[config.mk]
export PLATFORM = ihp-sg13g2
export DESIGN_NAME = nes_controller_device
export DESIGN_NICKNAME = d
export VERILOG_FILES = /design/src/rtl/nes_controller_device.sv
export SDC_FILE = /design/constraint.sdc
export NUM_CORES = 1
export LEC_CHECK = 0
export ABC_CLOCK_PERIOD_IN_PS = 1060
export BUFFER_PORTS_ARGS = -buffer_cell sg13g2_buf_2
export CAP_MARGIN = 20
export CORE_MARGIN = 20
export CORE_UTILIZATION = 25
export CTS_BUF_LIST = sg13g2_buf_4
export CTS_CLUSTER_DIAMETER = 150
export CTS_CLUSTER_SIZE = 8
export DETAILED_ROUTE_END_ITERATION = 12
export PLACE_DENSITY = 0.42
export SYNTH_ARGS = -nofsm -noshare
export SYNTH_HDL_FRONTEND = slang
export SYNTH_SLANG_ARGS = --single-unit
[constraint.sdc]
create_clock -name clk -period 1.06 [get_ports clk]
set_input_delay 0.106 -clock clk [delete_from_list [all_inputs] [get_ports clk]]
set_output_delay 0.106 -clock clk [all_outputs]
set_load 0.005 [all_outputs]
[src/rtl/nes_controller_device.sv]
// nes_controller_device: controller end of the NES serial pad protocol.
// Snapshots an active-high button vector on latch and shifts it out
// active-low on each console clock rising edge.
//   clk                 system clock
//   i_rst_n             asynchronous active-low reset
//   i_buttons[7:0]      live buttons, bit7=A ... bit0=Right, 1=pressed
//   i_controller_latch  console latch, asynchronous, active-high
//   i_controller_clock  console clock, asynchronous, idles high
//   o_controller_data   serial data, 0=pressed
//   o_latched           pulse when the snapshot is frozen
//   o_frame_done        pulse when the 7th clock rising edge is processed
//   o_busy              high while loading or shifting
module nes_controller_device #(
    parameter int SYNC_STAGES    = 2,
    parameter int TIMEOUT_CYCLES = 0
) (
    input  logic       clk,
    input  logic       i_rst_n,
    input  logic [7:0] i_buttons,
    input  logic       i_controller_latch,
    input  logic       i_controller_clock,
    output logic       o_controller_data,
    output logic       o_latched,
    output logic       o_frame_done,
    output logic       o_busy
);
    localparam int TW = (TIMEOUT_CYCLES > 0) ? $clog2(TIMEOUT_CYCLES + 1) : 1;
    localparam logic [TW-1:0] T_LAST = TW'((TIMEOUT_CYCLES > 0) ? TIMEOUT_CYCLES - 1 : 0);
    typedef enum logic [1:0] {IDLE, LOAD, SHIFT} state_e;
    state_e                 state_q;
    logic [SYNC_STAGES-1:0] l_sync_q, c_sync_q;
    logic                   l_prev_q, c_prev_q;
    logic [7:0]             shreg_q;
    logic [3:0]             bcnt_q;
    logic [TW-1:0]          tcnt_q;
    logic                   data_q, latched_q, frame_done_q, busy_q;
    logic                   l_s, c_s, l_fall, c_rise;
    assign l_s    = l_sync_q[SYNC_STAGES-1];
    assign c_s    = c_sync_q[SYNC_STAGES-1];
    assign l_fall = ~l_s & l_prev_q;
    assign c_rise = c_s & ~c_prev_q;
    assign o_controller_data = data_q;
    assign o_latched         = latched_q;
    assign o_frame_done      = frame_done_q;
    assign o_busy            = busy_q;
    always_ff @(posedge clk or negedge i_rst_n) begin
        if (!i_rst_n) begin
            state_q      <= IDLE;
            l_sync_q     <= '0;
            c_sync_q     <= '1;
            l_prev_q     <= 1'b0;
            c_prev_q     <= 1'b1;
            shreg_q      <= 8'h00;
            bcnt_q       <= 4'd0;
            tcnt_q       <= '0;
            data_q       <= 1'b1;
            latched_q    <= 1'b0;
            frame_done_q <= 1'b0;
            busy_q       <= 1'b0;
        end else begin
            l_sync_q     <= {l_sync_q[SYNC_STAGES-2:0], i_controller_latch};
            c_sync_q     <= {c_sync_q[SYNC_STAGES-2:0], i_controller_clock};
            l_prev_q     <= l_s;
            c_prev_q     <= c_s;
            latched_q    <= 1'b0;
            frame_done_q <= 1'b0;
            // latch high overrides any state and any clock edge; data tracks live buttons
            if (l_s) begin
                state_q <= LOAD;
                shreg_q <= i_buttons;
                data_q  <= ~i_buttons[7];
                bcnt_q  <= 4'd0;
                tcnt_q  <= '0;
                busy_q  <= 1'b1;
            end else if (state_q == LOAD && l_fall) begin
                // a clock edge coinciding with the latch fall is discarded here
                state_q   <= SHIFT;
                bcnt_q    <= 4'd0;
                tcnt_q    <= '0;
                latched_q <= 1'b1;
            end else if (state_q == SHIFT) begin
                if (c_rise) begin
                    // over-read edges shift in 1, so the line reads pressed
                    shreg_q      <= {shreg_q[6:0], 1'b1};
                    data_q       <= ~shreg_q[6];
                    bcnt_q       <= (bcnt_q == 4'd15) ? bcnt_q : bcnt_q + 4'd1;
                    tcnt_q       <= '0;
                    frame_done_q <= (bcnt_q == 4'd6);
                end else if (TIMEOUT_CYCLES > 0 && tcnt_q == T_LAST) begin
                    state_q <= IDLE;
                    busy_q  <= 1'b0;
                end else if (TIMEOUT_CYCLES > 0) begin
                    tcnt_q <= tcnt_q + TW'(1);
                end
            end
        end
    end
endmodule
[ihp-sg13g2_excerpts/config.mk]
# Excerpt of ihp-sg13g2/config.mk
# A value set with ?= is a default, which the design's own settings replace.
export DONT_USE_CELLS += \
sg13g2_lgcp_1 \
sg13g2_sighold \
sg13g2_slgcp_1 \
sg13g2_dfrbp_2
export IO_PLACER_V ?= Metal2
export IO_PLACER_H ?= Metal3
export CORE_MARGIN ?= 17.5
export PLACE_DENSITY ?= 0.65
export MIN_ROUTING_LAYER    ?= Metal2
export MAX_ROUTING_LAYER    ?= Metal5
[ihp-sg13g2_excerpts/tech.lef]
# Excerpt of ihp-sg13g2/lef/sg13g2_tech.lef
LAYER Metal2
  TYPE ROUTING ;
  DIRECTION VERTICAL ;
  PITCH 0.48 ;
  WIDTH 0.20 ;
END Metal2
LAYER Metal3
  TYPE ROUTING ;
  DIRECTION HORIZONTAL ;
  PITCH 0.42 ;
  WIDTH 0.20 ;
END Metal3
LAYER Metal4
  TYPE ROUTING ;
  DIRECTION VERTICAL ;
  PITCH 0.48 ;
  WIDTH 0.20 ;
END Metal4
LAYER Metal5
  TYPE ROUTING ;
  DIRECTION HORIZONTAL ;
  PITCH 0.42 ;
  WIDTH 0.20 ;
END Metal5
# Excerpt of ihp-sg13g2/lef/sg13g2_stdcell.lef
SITE CoreSite
  CLASS CORE ;
  SIZE 0.48 BY 3.78 ;
END CoreSite
[ihp-sg13g2_excerpts/setRC.tcl]
# Excerpt of ihp-sg13g2/setRC.tcl
# Resistance in kohm and capacitance in pF, per um of wire. Final timing uses extracted values instead.
set_layer_rc -layer Metal2 -resistance 2.53519E-03 -capacitance 1.69121E-04
set_layer_rc -layer Metal3 -resistance 1.54329E-03 -capacitance 1.82832E-04
set_layer_rc -layer Metal4 -resistance 6.31424E-04 -capacitance 1.66454E-04
set_layer_rc -layer Metal5 -resistance 6.84051E-04 -capacitance 8.57431E-05
set_wire_rc -signal -resistance 2.07259E-03 -capacitance 1.73072E-04
set_wire_rc -clock -resistance 2.48603E-03 -capacitance 1.44812E-04
[ihp-sg13g2_excerpts/cells.lib]
/* Parts of the Liberty data used for synthesis and timing (excerpt, values as in the source). It
   holds, for a selection of cell families, the type with the most total area after synthesis of the
   first run. Some cells of the worst setup path after synthesis of the first run are included. Some
   of that path's arcs have their delay table, with only the index points near the path's slews and
   loads. The other tables are samples, cut to their first index points. Everything else is left
   out. */
/* ihp-sg13g2/lib/sg13g2_stdcell_typ_1p20V_25C.lib */
library (sg13g2_stdcell_typ_1p20V_25C) {
  delay_model : table_lookup;
  capacitive_load_unit (1,pf);
  leakage_power_unit : "1pW";
  time_unit : "1ns";
  voltage_unit : "1V";
  nom_temperature : 25;
  nom_voltage : 1.2;
  operating_conditions (sg13g2_stdcell_typ_1p20V_25C) {
    process : 1;
    temperature : 25;
    voltage : 1.2;
  }
  lu_table_template (TIMING_DELAY_7x7ds1) {
    variable_1 : input_net_transition;
    variable_2 : total_output_net_capacitance;
  }
  power_lut_template (passive_POWER_7x1ds1) {
    variable_1 : input_transition_time;
  }
  cell (sg13g2_a21oi_1) {
    area : 9.072;
    pin (Y) {
      direction : "output";
      function : "!((A1*A2)+B1)";
      timing () {
        related_pin : "A2";
        timing_sense : negative_unate;
        timing_type : combinational;
        cell_rise (TIMING_DELAY_7x7ds1) {
          index_1 ("0.0186, 0.0966");
          index_2 ("0.001, 0.0234");
          values ( \
            "0.0549455, 0.186451", \
            "0.0831245, 0.219637" \
          );
        }
      }
    }
    pin (A1) {
      direction : "input";
      capacitance : 0.00301392;
      rise_capacitance : 0.00298592;
      fall_capacitance : 0.00304192;
    }
    pin (A2) {
      direction : "input";
      capacitance : 0.00304949;
      rise_capacitance : 0.00309582;
      fall_capacitance : 0.00300316;
    }
    pin (B1) {
      direction : "input";
      capacitance : 0.00287829;
      rise_capacitance : 0.0029488;
      fall_capacitance : 0.00280779;
    }
  }
  cell (sg13g2_buf_8) {
    area : 23.5872;
    pin (X) {
      direction : "output";
      function : "A";
      timing () {
        related_pin : "A";
        timing_sense : positive_unate;
        timing_type : combinational;
        cell_rise (TIMING_DELAY_7x7ds1) {
          index_1 ("0.0186, 0.0966, 0.174");
          index_2 ("0.001, 0.1872, 0.312");
          values ( \
            "0.0558704, 0.128711, 0.172578", \
            "0.0936785, 0.167695, 0.211413", \
            "0.118276, 0.194256, 0.23788" \
          );
        }
      }
    }
    pin (A) {
      direction : "input";
      capacitance : 0.00856578;
      rise_capacitance : 0.00870885;
      fall_capacitance : 0.00842272;
    }
  }
  cell (sg13g2_dfrbpq_1) {
    area : 48.9888;
    cell_leakage_power : 510.516;
    pin (Q) {
      direction : "output";
      function : "IQ";
      timing () {
        related_pin : "CLK";
        timing_sense : non_unate;
        timing_type : rising_edge;
        cell_rise (TIMING_DELAY_7x7ds1) {
          index_1 ("0.0186, 0.0966, 0.174");
          index_2 ("0.001, 0.0234");
          values ( \
            "0.156312, 0.221556", \
            "0.193883, 0.259702", \
            "0.219552, 0.28525" \
          );
        }
      }
    }
    pin (CLK) {
      direction : "input";
      capacitance : 0.00276968;
      rise_capacitance : 0.00296935;
      fall_capacitance : 0.00253673;
      internal_power () {
        rise_power (passive_POWER_7x1ds1) {
          index_1 ("0.0186, 0.0966, 0.174");
          values ( \
            "0.0110468, 0.0106605, 0.0106869" \
          );
        }
      }
    }
    pin (D) {
      direction : "input";
      capacitance : 0.00141962;
      rise_capacitance : 0.00140953;
      fall_capacitance : 0.00142972;
    }
    pin (RESET_B) {
      direction : "input";
      capacitance : 0.00508666;
      rise_capacitance : 0.00509659;
      fall_capacitance : 0.00507838;
    }
    ff (IQ,IQN) {
      clear : "RESET_B'";
      clocked_on : "CLK";
      next_state : "D";
    }
  }
  cell (sg13g2_nand3_1) {
    area : 9.072;
    cell_leakage_power : 87.1848;
    pin (Y) {
      direction : "output";
      function : "!(A*B*C)";
    }
    pin (A) {
      direction : "input";
      capacitance : 0.00287977;
      rise_capacitance : 0.00291574;
      fall_capacitance : 0.0028438;
    }
    pin (B) {
      direction : "input";
      capacitance : 0.00300949;
      rise_capacitance : 0.00311491;
      fall_capacitance : 0.00290407;
    }
    pin (C) {
      direction : "input";
      capacitance : 0.00297917;
      rise_capacitance : 0.00310025;
      fall_capacitance : 0.00285809;
    }
  }
  cell (sg13g2_nand4_1) {
    area : 10.8864;
    pin (Y) {
      direction : "output";
      function : "!(A*B*C*D)";
      timing () {
        related_pin : "C";
        timing_sense : negative_unate;
        timing_type : combinational;
        cell_fall (TIMING_DELAY_7x7ds1) {
          index_1 ("0.0186, 0.0966, 0.174");
          index_2 ("0.001, 0.0234");
          values ( \
            "0.0791897, 0.257114", \
            "0.10484, 0.287102", \
            "0.122763, 0.31317" \
          );
        }
      }
    }
    pin (A) {
      direction : "input";
      capacitance : 0.00287103;
      rise_capacitance : 0.00290247;
      fall_capacitance : 0.00283958;
    }
    pin (B) {
      direction : "input";
      capacitance : 0.00301034;
      rise_capacitance : 0.00310698;
      fall_capacitance : 0.00291369;
    }
    pin (C) {
      direction : "input";
      capacitance : 0.00302907;
      rise_capacitance : 0.00313842;
      fall_capacitance : 0.00291972;
    }
    pin (D) {
      direction : "input";
      capacitance : 0.00299934;
      rise_capacitance : 0.00312127;
      fall_capacitance : 0.00287742;
    }
  }
  cell (sg13g2_nor2b_2) {
    area : 12.7008;
    pin (Y) {
      direction : "output";
      function : "!(A+!B_N)";
      timing () {
        related_pin : "B_N";
        timing_sense : positive_unate;
        timing_type : combinational;
        cell_rise (TIMING_DELAY_7x7ds1) {
          index_1 ("0.0186, 0.0966, 0.174");
          index_2 ("0.001, 0.0468");
          values ( \
            "0.0785573, 0.213982", \
            "0.116584, 0.252127", \
            "0.14183, 0.278166" \
          );
        }
      }
    }
    pin (A) {
      direction : "input";
      capacitance : 0.00567165;
      rise_capacitance : 0.00582798;
      fall_capacitance : 0.00551533;
    }
    pin (B_N) {
      direction : "input";
      capacitance : 0.00268047;
      rise_capacitance : 0.00272502;
      fall_capacitance : 0.00263592;
    }
  }
  cell (sg13g2_o21ai_1) {
    area : 9.072;
    cell_leakage_power : 126.64;
    pin (Y) {
      direction : "output";
      function : "!((A1+A2)*B1)";
    }
    pin (A1) {
      direction : "input";
      capacitance : 0.00337155;
      rise_capacitance : 0.00346418;
      fall_capacitance : 0.00327892;
    }
    pin (A2) {
      direction : "input";
      capacitance : 0.0033406;
      rise_capacitance : 0.00352754;
      fall_capacitance : 0.00315366;
    }
    pin (B1) {
      direction : "input";
      capacitance : 0.00320963;
      rise_capacitance : 0.00329962;
      fall_capacitance : 0.00311964;
    }
  }
}
== Yosys cells after proc, flatten, opt, wreduce, memory -nomap -nowiden ==
Index checks and enable logic that the tools add are counted.
Word-level totals
  bits in registers: 23
  word-level logic and storage cells: 53
Cells by class
  bitwise logic cells: 6
  add/sub/neg operators: 1
  muxes and demuxes: 21
  reductions and logical operators: 8
  equal/unequal tests: 6
Operator list (number)
  2-to-1 mux 7 bit: 4
  2-to-1 mux 4 bit: 5
  2-to-1 mux 1 bit: 10
  AND reduction 3 bit: 2
  nonzero test 2 bit: 3
  nonzero test 3 bit: 2
  adder 4 x 1 -> 4 bit, second input constant: 1
  equality test 4 x 3 -> 1 bit, second input constant: 1
  equality test 4 bit, second input constant: 1
  2-to-1 mux 2 bit: 2
  inverter 1 bit: 4
  != test 3 bit, second input constant: 1
  bitwise AND 1 bit: 2
  equality test 2 x 1 -> 1 bit, second input constant: 1
  equality test 2 bit, second input constant: 1
  != test 2 bit, second input constant: 1
  logical AND 1 bit: 1

== Depth between registers and ports, before layout ==
Gate-level depths: netlist of the first run.
  depth after elaboration: 6
  mapped depth: 4
  gate-level depth less buffers: 3

== Worst setup path before layout of the first run ==
No wires, ideal clock.
  kind: reg2reg
  from: reg state_q[1]
  to: reg bcnt_q[3]
  required time: 0.935 ns
  path slack: 0.305 ns
  setup time: 0.125 ns
  clock period less this slack: 0.755 ns
  cell stages (with the launch flop): 5
  data arrival time: 0.630 ns
  cell sequence: dfrbpq_1 -> nor2b_2 -> buf_8 -> nand4_1 -> a21oi_1
On the way
  cells in the longest elaborated chain, start to end: 4
RTL lines
  start: declaration: RTL line 30  | state_e state_q;
  start signal: assignment: RTL line 48  | state_q <= IDLE;
  start signal: assignment: RTL line 69  | state_q <= LOAD;
  start signal: assignment: RTL line 77  | state_q <= SHIFT;
  equality test 2 x 1 -> 1 bit: RTL line 75  | end else if (state_q == LOAD && l_fall) begin
  logical AND 1 bit: RTL line 75
  != test 3 bit (no line) (tied with other cells)
  AND reduction 3 bit (no line) / 2-to-1 mux 4 bit (equally long branches)
  end signal: assignment: RTL line 86  | bcnt_q <= (bcnt_q == 4'd15) ? bcnt_q : bcnt_q + 4'd1;
  end: declaration: RTL line 34  | logic [3:0] bcnt_q;
Several ways; a longest one is shown, not always the timed one.
A chain may end at the register's enable or synchronous reset.

== Final worst setup path of the first run ==
  from: reg state_q[1]
  to: reg shreg_q[6]
On the way
  cells in the longest elaborated chain, start to end: 4
RTL lines
  equality test 2 x 1 -> 1 bit: RTL line 75
  logical AND 1 bit: RTL line 75
  != test 2 bit (no line)
  AND reduction 3 bit (no line) *
  end signal: assignment: RTL line 70  | shreg_q <= i_buttons;
  end signal: assignment: RTL line 84  | shreg_q <= {shreg_q[6:0], 1'b1};
  end: declaration: RTL line 33  | logic [7:0] shreg_q;
Mark *: on every way between the ends. The rest lies on a longest branch, timed or not.

== Use of the excerpt's cells after synthesis of the first run ==
Instances and area
  dfrbpq_1: number 23, total area 1126.7 sq um
  nand3_1: number 15, total area 136.1 sq um
  o21ai_1: number 8, total area 72.6 sq um
  buf_8: number 2, total area 47.2 sq um
  a21oi_1: number 5, total area 45.4 sq um
  nand4_1: number 3, total area 32.7 sq um
  nor2b_2: number 2, total area 25.4 sq um
  other types (15): number 42, total area 373.8 sq um
  total: number 100, total area 1859.8 sq um

== Slew, load and delay along the worst setup path after synthesis of the first run ==
No wires, ideal clock.
Start of the path
  kind: reg2reg
  clock arrival at the launching flip-flop: 0.0000 ns
Arc by arc
  dfrbpq_1: pins CLK to Q, edges rise to rise, input transition 0.0000 ns, load capacitance 0.0159 pF, cell delay 0.1907 ns, arrival at the output 0.1907 ns
  nor2b_2: pins B_N to Y, edges rise to rise, input transition 0.0744 ns, load capacitance 0.0175 pF, cell delay 0.1545 ns, arrival at the output 0.3451 ns
  buf_8: pins A to X, edges rise to rise, input transition 0.0943 ns, load capacitance 0.0311 pF, cell delay 0.1046 ns, arrival at the output 0.4497 ns
  nand4_1: pins C to Y, edges rise to fall, input transition 0.0322 ns, load capacitance 0.0030 pF, cell delay 0.0996 ns, arrival at the output 0.5493 ns
  a21oi_1: pins A2 to Y, edges fall to rise, input transition 0.0818 ns, load capacitance 0.0014 pF, cell delay 0.0803 ns, arrival at the output 0.6296 ns
At the end point
  data arrival time: 0.6296 ns
  required time: 0.9348 ns
  path slack: 0.3052 ns

==> reports/summary.txt, run 1 <==
outcome = finished clean
count of non-filler cells in the finished layout = 126
nets in the synthesized netlist = 112
Avg Cell Area, Syn = 18.6 um^2
core area = 7150 um^2
number of buffer cells added on primary ports = 15
Setup CP Type = reg -> reg
fillers = 511
setup repair after global routing missed its margin = false
router iterations before antenna repair = 3
crit path time final = 0.913 ns
critical-path maximum fanout = 8
total wirelength of the detailed-routed design = 3.02 mm
Critical Path Start Type = flip-flop
Top Family by Delay on Critical Path = simple AND/OR/NAND/NOR gates
data required time of the critical path = 1.13 ns
Detailed Place HPWL = 2.29 mm
end of the worst register-to-register path = shreg_q[6]$_DFFE_PN0P_
Metal4 layer usage reported by global route = 0
violation count after the first detailed-routing iteration = 19
minimum hold slack = 0.0185 ns
drt drc = 0
global routing Metal2 resource utilization = 0.0673
synthesis-stage register bit count = 23
cell at the slowest stage of the critical path = sg13g2_dfrbpq_1
Crit path buffers/inverters = 1
clock buffer count from CTS = 5
final worst-path setup slack = 0.147 ns
number of instances in the synthesized netlist = 100
highest cell delay on the worst timing path = 0.23 ns
dpl cells = 119
largest net degree at the start of global routing = 9
GP Congestion = 0.473
total number of H-tree levels = 2
floorplan die height = 126 um
hold path startpoint = i_controller_clock
# IOs = 16
power per standard cell area = 806 nW/um^2
Yosys top cell area share = 0.606
dominant register cell in the synthesized netlist = sg13g2_dfrbpq_1
Area Growth Syn to Fin = 12.1%
total number of tap cells = 0
number of vias after detailed routing = 747
max-slew violations = 0
top cells by count, synth = 23 x sg13g2_dfrbpq_1, 15 x sg13g2_nand3_1, 10 x sg13g2_nand2_1
number of global-route vias before repair = 780
busiest layer in global routing = Metal2
share of synthesized area occupied by flip-flops and latches = 0.606
kind of path behind the tightest hold check = in -> reg
cells resized by post-CTS repair = 0
Critical Path Sink Type = flip-flop
Clock Latency Late Sink = 0.19 ns
clock tree root driver cell = sg13g2_buf_4
Metal3 routing resource usage after global routing = 0.0474
mapped cell area = 1860 um^2
Fin. Hold Viols = 0
achievable clock frequency = 1090 MHz
TritonCTS clock tree = done
hold bufs inserted after CTS = 1
initial antenna violation count = 0
clock input transition at the sequential cells of the worst setup and hold paths = 0.04 ns
WHS Path Cells = 2
antenna diode instance count = 0
wire length of the first global-routing pass = 4.72 mm
number of max-fanout violations in the final report = 0
most frequently used cell type in the post-synthesis netlist = sg13g2_dfrbpq_1
effective utilization at floorplan = 0.260
cell type with the highest occurrence count on the critical path = sg13g2_nand3_1
setup slack at placement = 0.178 ns
overflow left after global routing = 0
Worst R2R Path Depth = 4
Worst VDD drop = 3.89 mV
total number of placement rows = 22
worst-margin pin slew = 0.225 ns
leakage power = 318 nW
post-detailed-route count of antenna-violating nets = 0
final worst clock skew = 0.00187 ns
power consumption = 1.68 mW
post-route clock period utilization = 0.862
horizontal die dimension = 126 um
maximum buffer depth of the clock tree = 2
post-CTS repair timing setup buffer count = 0
detailed-route vias per instance = 5.93
number of violations of the max-capacitance limit = 0
largest area contributor in the synthesized netlist = sg13g2_dfrbpq_1
worst path cell trace = nor2b_2, buf_1, nand3_1, nand3_1
total negative slack for setup checks = 0 ns
fraction of layout cells with a size suffix above 1 = 0.198
average detailed-routed wire length per instance = 24.0 um
leading cell types by total area after synthesis = sg13g2_dfrbpq_1 61%, sg13g2_nand3_1 7.3%, sg13g2_nand2_1 3.9%
max_slew headroom = 0.910
sink count of the clock tree = 23
Hold Path End = c_sync_q[0]$_DFF_PN1_
arrival time worst endpoint = 0.98 ns
reg-to-reg critical path startpoint = state_q[1]$_DFFE_PN0P_
Synth warnings = 1
slack of the worst reg-to-reg path = 0.15 ns
Cell variety after synth = 22
final setup vio count = 0
final layout net count = 139
area of the die = 15900 um^2
global router's overall resource usage = 0.0281
==> per-stage QoR <==
step | instance area [um^2] | util
after floorplan | 1860 | -
after global placement | 1990 | 0.279
after detailed placement | 1990 | 0.279
after CTS | 2080 | 0.292
after global routing | 2080 | 0.292
final | 2080 | 0.292
==> worst max-delay path by stage <==
stage / from / end / slack (ns) / depth (start not counted)
4_1_cts: state_q[1]$_DFFE_PN0P_ / shreg_q[4]$_DFFE_PN0P_ / 0.16 / 4
3_3_place_gp: state_q[1]$_DFFE_PN0P_ / bcnt_q[2]$_DFFE_PN0P_ / 0.20 / 3
5_1_grt: state_q[1]$_DFFE_PN0P_ / shreg_q[4]$_DFFE_PN0P_ / 0.08 / 4
3_5_place_dp: state_q[1]$_DFFE_PN0P_ / shreg_q[4]$_DFFE_PN0P_ / 0.18 / 4
2_1_floorplan: state_q[1]$_DFFE_PN0P_ / bcnt_q[3]$_DFFE_PN0P_ / 0.31 / 4
6_report: state_q[1]$_DFFE_PN0P_ / shreg_q[6]$_DFFE_PN0P_ / 0.15 / 4
==> cell families after synthesis <==
kind of cell / after synthesis / share of synthesized area
AOI/OAI and AO/OA: 16 / 0.0859
buffers and inverters: 10 / 0.0527
DFF: 23 / 0.606
and+or+nand+nor: 51 / 0.256
==> power breakdown <==
group	switching (mW)	total [mW]	internal, mW
Combinational	0.0544	0.106	0.0516
Sequential	0.0149	1.22	1.20
Clock	0.180	0.357	0.177
Total	0.249	1.68	1.43
==> area by class of cell <==
cell class | count | area, um^2 | share of cell area
Inverter | 6 | 32.7 | 0.0157
Multi-Input combinational cell | 67 | 635 | 0.305
Clock inverter | 1 | 5.44 | 0.00261
Timing Repair Buffer | 24 | 212 | 0.102
Clock buffer | 5 | 72.6 | 0.0348
Sequential cell | 23 | 1130 | 0.540
==> metal layers <==
layer / routed length (um) / vias up
Metal1: - / 415
Metal2: 1650 / 330
Metal3: 1360 / 2
Metal4: 9 / 0
Metal5: 0 / -
==> cells in the final DEF (no fill, tap or decap), types with 2 or more instances in the layout <==
cell type / instances
sg13g2_dfrbpq_1: 23
sg13g2_o21ai_1: 8
sg13g2_nor2b_1: 7
sg13g2_buf_1: 7
sg13g2_buf_2: 16
sg13g2_a221oi_1: 2
sg13g2_nand3_1: 15
sg13g2_nand4_1: 3
sg13g2_nand2_1: 10
sg13g2_nor2b_2: 2
sg13g2_inv_1: 7
sg13g2_buf_4: 5
sg13g2_nand2b_2: 2
sg13g2_nor2_1: 3
sg13g2_nor3_1: 3
sg13g2_a21oi_1: 5
==> flip-flops by register name (all words and copies together), names as in the netlist <==
register and cells:
bcnt_q 4, c_prev_q 1, c_sync_q 2, l_prev_q 1, l_sync_q 2, o_busy 1, o_controller_data 1, o_frame_done 1
o_latched 1, shreg_q 7, state_q 2
No activity file was read; power rests on OpenSTA's default activity.
==> inputs of run 2 (changes only) <==
--- a/config.mk
+++ b/config.mk
@@ -5,16 +5,19 @@
 export SDC_FILE = /design/constraint.sdc
 export NUM_CORES = 1
 export LEC_CHECK = 0
+export ABC_AREA = 1
 export ABC_CLOCK_PERIOD_IN_PS = 1060
 export BUFFER_PORTS_ARGS = -buffer_cell sg13g2_buf_2
 export CAP_MARGIN = 20
+export CELL_PAD_IN_SITES_DETAIL_PLACEMENT = 2
+export CELL_PAD_IN_SITES_GLOBAL_PLACEMENT = 2
 export CORE_MARGIN = 20
 export CORE_UTILIZATION = 25
 export CTS_BUF_LIST = sg13g2_buf_4
 export CTS_CLUSTER_DIAMETER = 150
 export CTS_CLUSTER_SIZE = 8
 export DETAILED_ROUTE_END_ITERATION = 12
-export PLACE_DENSITY = 0.42
+export PLACE_DENSITY = 0.56
 export SYNTH_ARGS = -nofsm -noshare
 export SYNTH_HDL_FRONTEND = slang
 export SYNTH_SLANG_ARGS = --single-unit
==> run 2 against run 1 <==
First-iteration DRC count up 5.3%. Clock power grew 4%. Via count down 5.8%. Sequential cell count stayed put.
==> reports/summary.txt, run 2 <==
launch point of the critical path = state_q[0]$_DFFE_PN0P_
leakage power = 293 nW
achievable clock frequency = 1130 MHz
horizontal die dimension = 124 um
floorplan die height = 124 um
most used cells in the layout excluding fill and tap cells = 23 x sg13g2_dfrbpq_1, 16 x sg13g2_nand2_1, 16 x sg13g2_buf_2
largest net degree at the start of global routing = 9
data required time of the critical path = 1.13 ns
total number of H-tree levels = 2
fraction of layout cells with a size suffix above 1 = 0.273
violation count after the first detailed-routing iteration = 20
maximum buffer depth of the clock tree = 2
register containing the most flip-flops in the final layout = shreg_q
clock tree root driver cell = sg13g2_buf_4
dpl cells = 114
clock input transition at the sequential cells of the worst setup and hold paths = 0.05 ns
sink count of the clock tree = 23
synthesis-stage register bit count = 23
most frequently used cell type in the post-synthesis netlist = sg13g2_dfrbpq_1
core area = 6670 um^2
number of global-route vias before repair = 797
post-route clock period utilization = 0.832
minimum hold slack = 0.0201 ns
number of violations of the max-capacitance limit = 0
total wirelength of the detailed-routed design = 3.17 mm
nets in the synthesized netlist = 107
Avg Cell Area, Syn = 18.6 um^2
Worst R2R Path Depth = 5
final worst-path setup slack = 0.178 ns
Critical Path Start Type = flip-flop
max_slew headroom = 0.906
antenna diode instance count = 0
worst-margin pin slew = 0.235 ns
drt drc = 0
final setup vio count = 0
end of the worst register-to-register path = shreg_q[3]$_DFFE_PN0P_
wire length of the first global-routing pass = 5.17 mm
total number of tap cells = 0
Critical Path Sink Type = flip-flop
total negative slack for setup checks = 0 ns
total number of placement rows = 21
Synth warnings = 1
average detailed-routed wire length per instance = 26.2 um
number of max-fanout violations in the final report = 0
overflow left after global routing = 0
post-detailed-route count of antenna-violating nets = 0
initial antenna violation count = 0
top cells by count, synth = 23 x sg13g2_dfrbpq_1, 16 x sg13g2_nand2_1, 7 x sg13g2_inv_1
termination of the worst setup path = shreg_q[3]$_DFFE_PN0P_
commonest non-fill, non-tap cell in the layout = sg13g2_dfrbpq_1
crit path time final = 0.882 ns
number of vias after detailed routing = 704
flip-flop count of the largest register after layout = 7
effective utilization at floorplan = 0.266
final layout net count = 134
setup repair after global routing missed its margin = false
Metal4 layer usage reported by global route = 0
setup slack at placement = 0.165 ns
busiest layer in global routing = Metal2
power per standard cell area = 822 nW/um^2
Detailed Place HPWL = 2.40 mm
clock buffer count from CTS = 5
count of non-filler cells in the finished layout = 121
detailed-route vias per instance = 5.82
# IOs = 16
Worst VDD drop = 3.76 mV
Clock Latency Late Sink = 0.19 ns
largest area contributor in the synthesized netlist = sg13g2_dfrbpq_1
max-slew violations = 0
Setup CP Type = reg -> reg
global routing Metal2 resource utilization = 0.0792
Metal3 routing resource usage after global routing = 0.0491
slack of the worst reg-to-reg path = 0.18 ns
arrival time worst endpoint = 0.95 ns
registers with the most flip-flops = shreg_q: 7 flops, bcnt_q: 4 flops
TritonCTS clock tree = done
mapped cell area = 1770 um^2
leading cell types by total area after synthesis = sg13g2_dfrbpq_1 64%, sg13g2_nand2_1 6.6%, sg13g2_nand3_1 3.1%
final worst clock skew = 0.00372 ns
cells resized by post-CTS repair = 0
number of instances in the synthesized netlist = 95
share of synthesized area occupied by flip-flops and latches = 0.636
Fin. Hold Viols = 0
kind of path behind the tightest hold check = in -> reg
Yosys top cell area share = 0.636
router iterations before antenna repair = 3
GP Congestion = 0.473
Cell variety after synth = 24
area of the die = 15400 um^2
number of buffer cells added on primary ports = 15
critical-path maximum fanout = 8
global router's overall resource usage = 0.0312
outcome = finished clean
power consumption = 1.68 mW
reg-to-reg critical path startpoint = state_q[0]$_DFFE_PN0P_
dominant register cell in the synthesized netlist = sg13g2_dfrbpq_1
Area Growth Syn to Fin = 15.5%
==> run 2: how the worst min path moves through the flow <==
stage	cells after the start	from	to
after floorplan	0	i_controller_latch	l_sync_q[0]$_DFF_PN0_
after global placement	0	l_sync_q[0]$_DFF_PN0_	l_sync_q[1]$_DFF_PN0_
after detailed placement	0	l_sync_q[0]$_DFF_PN0_	l_sync_q[1]$_DFF_PN0_
after CTS	2	i_controller_clock	c_sync_q[0]$_DFF_PN1_
after global routing	2	i_controller_clock	c_sync_q[0]$_DFF_PN1_
final	2	i_controller_clock	c_sync_q[0]$_DFF_PN1_
==> run 2: layout make-up <==
cell class,count,area (um^2)
clock buffers,5,72.6
fillers,464,4620
clock inverters,1,5.44
flip-flops and latches,23,1130
inverters,9,52.6
multi-input cells,61,573
repair buffers,22,214
==> run 2: kinds of logic after synthesis <==
logic type             count (synthesis)  share of synthesized area
flip-flops                            23                      0.636
XOR/XNOR                               2                     0.0164
AO/OA/AOI/OAI                         13                     0.0757
buffers and inverters                 11                     0.0400
AND/OR/NAND/NOR                       46                      0.232
==> run 2: critical path, cell delays in order, from the launching register on <==
cell	delay [ns]
sg13g2_dfrbpq_1	0.20
sg13g2_nor2_2	0.08
sg13g2_nor2b_2	0.12
sg13g2_buf_1	0.18
sg13g2_nand2_1	0.09
sg13g2_a21oi_1	0.09
==> run 2: metrics by stage <==
step,instance area (um^2),util
after global routing,2040,0.307
after global placement,1950,0.293
after CTS,2040,0.307
final,2040,0.307
after detailed placement,1950,0.293
after floorplan,1770,-
==> run 2: routing by layer <==
metal	wire length [um]	vias to the layer above	share of wire
Metal1	-	384	-
Metal2	1690	313	0.53
Metal3	1420	7	0.45
Metal4	52	0	0.016
Metal5	0	-	0
==> run 2: timing repair <==
action / CTS / global route
setup buffers: 0 / 0
endpoints found under the hold margin: 1 / 0
hold buffers: 1 / 0
==> run 2: power breakdown <==
| part | internal, mW | switching [mW] | total (mW) |
|---|---|---|---|
| clock network | 0.177 | 0.193 | 0.370 |
| logic | 0.0454 | 0.0497 | 0.0951 |
| registers | 1.20 | 0.0163 | 1.22 |
| total | 1.42 | 0.259 | 1.68 |
